<file path="config.mk">
export PLATFORM = asap7
export DESIGN_NAME = gradient_gen_flat
export DESIGN_NICKNAME = d
export VERILOG_FILES = /design/src/rtl/gradient_gen_if.sv /design/src/rtl/gradient_gen.sv /design/src/flat_wrapper.sv
export SDC_FILE = /design/constraint.sdc
export NUM_CORES = 1
export LEC_CHECK = 0
export BUFFER_PORTS_ARGS = -buffer_cell BUFx2_ASAP7_75t_R
export CAP_MARGIN = 5
export CORE_UTILIZATION = 55
export CORNER = TC
export CTS_CLUSTER_SIZE = 20
export DETAILED_ROUTE_END_ITERATION = 10
export PLACE_DENSITY = 0.7
export SYNTH_ARGS = -nofsm -noshare
export SYNTH_HDL_FRONTEND = slang
export SYNTH_SLANG_ARGS = --single-unit
</file>
<file path="constraint.sdc">
# times in ps, capacitances in fF
create_clock -name clk -period 1034 [get_ports clk]
set_input_delay 310.2 -clock clk [delete_from_list [all_inputs] [get_ports clk]]
set_output_delay 310.2 -clock clk [all_outputs]
set_load 5 [all_outputs]
</file>
<file path="src/rtl/gradient_gen_if.sv">
// gradient_gen_if: pixel stream in, signed gradient stream out
interface gradient_gen_if #(parameter int DATA_WIDTH = 8);
  logic [DATA_WIDTH-1:0] pixel_in;
  logic                  pixel_valid;
  logic [DATA_WIDTH:0]   gx;
  logic [DATA_WIDTH:0]   gy;
  logic                  grad_valid;
  logic                  grad_last;
  modport master (output pixel_in, pixel_valid, input gx, gy, grad_valid, grad_last);
  modport slave  (input pixel_in, pixel_valid, output gx, gy, grad_valid, grad_last);
endinterface

</file>
<file path="src/rtl/gradient_gen.sv">
// gradient_gen: raster pixel stream to central-difference gx/gy for interior pixels
module gradient_gen #(
  parameter int DATA_WIDTH = 8,
  parameter int IMG_WIDTH  = 64,
  parameter int IMG_HEIGHT = 48
) (
  input  logic           clk,
  input  logic           rst,
  gradient_gen_if.slave  bus
);
  localparam int CW = $clog2(IMG_WIDTH);
  localparam int RW = $clog2(IMG_HEIGHT);
  localparam int GW = DATA_WIDTH + 1;
  logic [CW-1:0]         col_q, col_d;
  logic [RW-1:0]         row_q, row_d;
  logic [DATA_WIDTH-1:0] lb1_q [IMG_WIDTH];
  logic [DATA_WIDTH-1:0] lb2_q [IMG_WIDTH];
  logic [DATA_WIDTH-1:0] lb1_rd, lb2_rd;
  // column c-1 of the window (rows r-2, r-1, r) and the centre row of column c-2;
  // the corners of column c-2 never enter either difference, so they are not kept
  logic [DATA_WIDTH-1:0] w1_top_q, w1_mid_q, w1_bot_q, w2_mid_q;
  logic [GW-1:0]         gx_q, gy_q, gx_d, gy_d;
  logic                  valid_q, last_q;
  logic                  wrap_c, wrap_r, fire;
  assign lb1_rd = lb1_q[col_q];
  assign lb2_rd = lb2_q[col_q];
  // position bookkeeping and the differences for the window completed by this pixel
  always_comb begin
    wrap_c = col_q == CW'(IMG_WIDTH - 1);
    wrap_r = row_q == RW'(IMG_HEIGHT - 1);
    col_d  = !bus.pixel_valid ? col_q : wrap_c ? '0 : col_q + 1'b1;
    row_d  = !(bus.pixel_valid && wrap_c) ? row_q : wrap_r ? '0 : row_q + 1'b1;
    fire   = bus.pixel_valid && row_q >= RW'(2) && col_q >= CW'(2);
    gx_d   = {1'b0, lb1_rd} - {1'b0, w2_mid_q};
    gy_d   = {1'b0, w1_bot_q} - {1'b0, w1_top_q};
  end
  // counters and registered outputs; gradients hold while no window completes
  always_ff @(posedge clk) begin
    if (rst) begin
      col_q   <= '0;
      row_q   <= '0;
      gx_q    <= '0;
      gy_q    <= '0;
      valid_q <= 1'b0;
      last_q  <= 1'b0;
    end else begin
      col_q   <= col_d;
      row_q   <= row_d;
      valid_q <= fire;
      last_q  <= fire && wrap_c && wrap_r;
      if (fire) begin
        gx_q <= gx_d;
        gy_q <= gy_d;
      end
    end
  end
  // line buffers read-before-write at column c, window shifts one column per pixel
  always_ff @(posedge clk) begin
    if (bus.pixel_valid && !rst) begin
      lb2_q[col_q] <= lb1_rd;
      lb1_q[col_q] <= bus.pixel_in;
      w1_top_q     <= lb2_rd;
      w1_mid_q     <= lb1_rd;
      w1_bot_q     <= bus.pixel_in;
      w2_mid_q     <= w1_mid_q;
    end
  end
  assign bus.gx         = gx_q;
  assign bus.gy         = gy_q;
  assign bus.grad_valid = valid_q;
  assign bus.grad_last  = last_q;
endmodule

</file>
<file path="src/flat_wrapper.sv">
// flat-port wrapper written by rule: the top's interface ports become plain ports
module gradient_gen_flat 
#(
  parameter int DATA_WIDTH = 8,
  parameter int IMG_WIDTH  = 64,
  parameter int IMG_HEIGHT = 48
)
  (clk, rst, bus_pixel_in, bus_pixel_valid, bus_gx, bus_gy, bus_grad_valid, bus_grad_last);
  gradient_gen_if #(.DATA_WIDTH(DATA_WIDTH)) bus_i ();
  input  logic clk;
  input  logic rst;
  input wire logic [$bits(bus_i.pixel_in)-1:0] bus_pixel_in;
  input wire logic [$bits(bus_i.pixel_valid)-1:0] bus_pixel_valid;
  output wire logic [$bits(bus_i.gx)-1:0] bus_gx;
  output wire logic [$bits(bus_i.gy)-1:0] bus_gy;
  output wire logic [$bits(bus_i.grad_valid)-1:0] bus_grad_valid;
  output wire logic [$bits(bus_i.grad_last)-1:0] bus_grad_last;
  assign bus_i.pixel_in = bus_pixel_in;
  assign bus_i.pixel_valid = bus_pixel_valid;
  assign bus_gx = bus_i.gx;
  assign bus_gy = bus_i.gy;
  assign bus_grad_valid = bus_i.grad_valid;
  assign bus_grad_last = bus_i.grad_last;
  gradient_gen #(.DATA_WIDTH(DATA_WIDTH), .IMG_WIDTH(IMG_WIDTH), .IMG_HEIGHT(IMG_HEIGHT)) u_core (.clk(clk), .rst(rst), .bus(bus_i));
endmodule
</file>
==> results.cfg <==
[clocking]
cts_made_buffers = 61
cts_max_path_buffers = 3
cts_tree = done
postCtsHoldBufs = 0
clkSlewWorstSetupHoldPaths_ps = 17
clk_latency_ps = 116
cts_resized = 0
cts_root_buf = BUFx8
post_cts.repair.setup_buffers = 0
cts_num_sinks = 1094
ctsHtreeMaxLevel = 2

[global_route]
grt_pass1_wl_um = 26410
grtUsageTotal_pct = 13.89
gr-total-overflow = 0
use_m2_pct = 36.19
top_usage_layer = M2
use_m4_pct = 2.744
grt_use_m3_pct = 27.24
grt_max_degree = 137
grt_pass1_vias = 43360

[timing]
slew_violations = 41
holdWs_ps = 57.87
skew_ps = 15.04
finalCritPeriodShare_pct = 73.73
finalSetupViolCount = 0
hold_viol_final = 0
rsz0062_at_grt = false
tns_ps = 0
timing.fmax_ghz = 1.312
slew_headroom_pct = -6.877
period_minus_slack_ps = 762.3
worstMarginPinSlew_ps = 342.0

[floorplan]
die_h_um = 38.85
ios = 31
initial_core_util_pct = 55.30
dieWidth_um = 38.85
die_area_sq_um = 1509
core_area_sq_um = 1350
fp-row-count = 136

[synth]
synthFlopType = DFFHQNx1
synth.top_cells.by_area = DFFHQNx1 (43%), NAND2x1 (12%), OA21x2 (8.4%)
syn_area_sq_um = 746.8
ys_async_sr_fraction_pct = 0
ys_types = 43
syn_avg_cell_area_sq_um = 0.1257
synth_most_common_cell = DFFHQNx1
synth.largest_area_cell = DFFHQNx1
synth_commonest_cells = DFFHQNx1 (1094), NAND2x1 (994), AO21x1 (663)
synth_seq_area_share_pct = 42.72
netlist_instances = 5942
ys_ff_latch = 1094
ys_warn_count = 1
synth_top_area_share_pct = 42.72
syn_nets = 5957

[detailed_routing]
dr.pass1.iters = 4
ant_nets = 0
wl_um = 18170
initialDrtViolationCount = 1430
wl_per_cell_um = 3.055
wl_m2_um = 7279
drc = 0
routed-via-count = 51690
route.m4.wl_um = 2132
viasPerCell = 8.688
m3_wirelength_um = 8487

[critical_path]
worstSetupPathType = flop to flop
cp-end-kind = flop
crit_required_ps = 1130
path_max_fanout = 106
start_kind = flop
crit_arrival_ps = 859

[pwr]
seqPwrFrac_pct = 51.0
power_density_nw_per_um2 = 3611
clkPwrFrac_pct = 32.0
switching_power_mw = 0.7301
finalPower_mw = 2.702
power_leakage_nw = 733.8
switching_share_pct = 27.02
p_int_mw = 1.971
p_comb_share_pct = 17.0
vdd_drop_max_mv = 2.270

[finish]
antennaDiodeCount = 0
syn_to_final_growth_pct = 0.2050
nets = 5593
drive_above_1_share_pct = 28.96
final_cells = 5949
utilization_pct = 55.42

[min_path]
hold_path.class = flop to flop

[run]
maxCapViolCount = 0

[outcome]
violations = slew limit
status = finished with violations

[place]
place_congestion = 0.5956
placed_cells = 5856
portBuffers = 30
place_hpwl_um = 11090
per-layer routing:
layer  up-vias  share of wire [%]
M1       19010                  -
M2       29000                 40
M3        3492                 47
M4         187                 12
M5           4                1.5
M6           0              0.033
M7           -                  0
through the flow:
stage / setup WS, ps / instance area [sq um]
final: 271.7 / 748.3
after detailed placement: 229.0 / 726.4
after CTS: 326.8 / 748.3
after global placement: 231.9 / 726.4
after global routing: 295.0 / 748.3
after floorplan: 409.0 / 746.8
state kept, by name, summed over array words and instances, names as in the netlist, 6 cells and up, named ones only:
| name | count |
|---|---|
| u_core.bus.gx | 9 |
| u_core.bus.gy | 9 |
| u_core.w1_top_q | 8 |
| u_core.w1_bot_q | 8 |
| u_core.w2_mid_q | 8 |
| u_core.row_q | 6 |
| u_core.col_q | 6 |
| u_core.lb1_q | 512 |
| u_core.w1_mid_q | 8 |
| u_core.lb2_q | 512 |
worst max-delay path: stages, from the launching register on:
cell      delay, ps
DFFHQNx3        114
BUFx10           59
OA211x2          94
AO21x1           32
OA31x2           33
OA22x2           35
AOI22x1          68
XNOR2x2          58
OA211x2          39
AO221x1          32
XOR2x2           33
AO22x2           21
layout make-up:
cell class / count / area [sq um]
clock buffer: 92 / 21.81
clock inverter: 1 / 0.07290
fill: 6924 / 602.0
inverter: 484 / 21.29
multi-input combinational: 3835 / 366.8
sequential: 1094 / 319.1
tap: 341 / 9.944
timing repair buffer: 102 / 9.302
cells in the final DEF, fill, tap and decap left out, types with 4 or more instances in the layout:
| master | count |
|---|---|
| MAJx2 | 16 |
| AO21x1 | 663 |
| AND3x1 | 160 |
| FAx1 | 4 |
| AOI211x1 | 6 |
| BUFx4f | 5 |
| BUFx2 | 54 |
| AO33x2 | 28 |
| OR4x1 | 29 |
| XNOR2x2 | 12 |
| AND2x2 | 218 |
| AND4x1 | 8 |
| OA21x2 | 614 |
| OR3x1 | 180 |
| OR2x2 | 47 |
| OR5x1 | 20 |
| AOI21x1 | 16 |
| DFFHQNx1 | 1090 |
| BUFx16f | 56 |
| OA22x2 | 5 |
| BUFx3 | 62 |
| OA211x2 | 452 |
| XOR2x2 | 12 |
| INVx2 | 4 |
| BUFx8 | 5 |
| NOR2x1 | 311 |
| BUFx10 | 5 |
| BUFx6f | 6 |
| INVx1 | 478 |
| OAI21x1 | 13 |
| NAND2x1 | 994 |
cells by family (layout without fill, tap and decap cells):
family                     after synthesis  in the layout  share of synthesized area [%]
adders and majority gates               20             20                         0.3905
AOI/OAI and AO/OA                     1820           1820                          24.94
xor gates and xnor gates                24             24                         0.5154
DFF                                   1094           1094                          42.72
buffers and inverters                 1013            679                          8.175
and+or+nand+nor                       1971           1971                          23.26
power by group through the flow:
stage          registers [mW]  logic [mW]  clock network [mW]
3_5_place_dp             1.42       0.454                   0
3_3_place_gp             1.42       0.452                   0
6_report                 1.38       0.459               0.865
4_1_cts                  1.38       0.455               0.865
2_1_floorplan            1.41       0.410                   0
5_1_grt                  1.38       0.474               0.899
path summary, 6_finish.rpt:
kind	slack [ps]	startpoint	depth (start not counted)	to
setup / recovery	272	flop	11	u_core.bus.gx[7]$_SDFFE_PP0P_
hold / removal	58	u_core.w2_mid_q[7]$_DFFE_PP_	1	u_core.w2_mid_q[7]$_DFFE_PP_
setup reg to reg	272	flop	11	u_core.bus.gx[7]$_SDFFE_PP0P_
hold reg to reg	58	u_core.w2_mid_q[7]$_DFFE_PP_	1	u_core.w2_mid_q[7]$_DFFE_PP_
No activity file was read; power rests on OpenSTA's default activity.
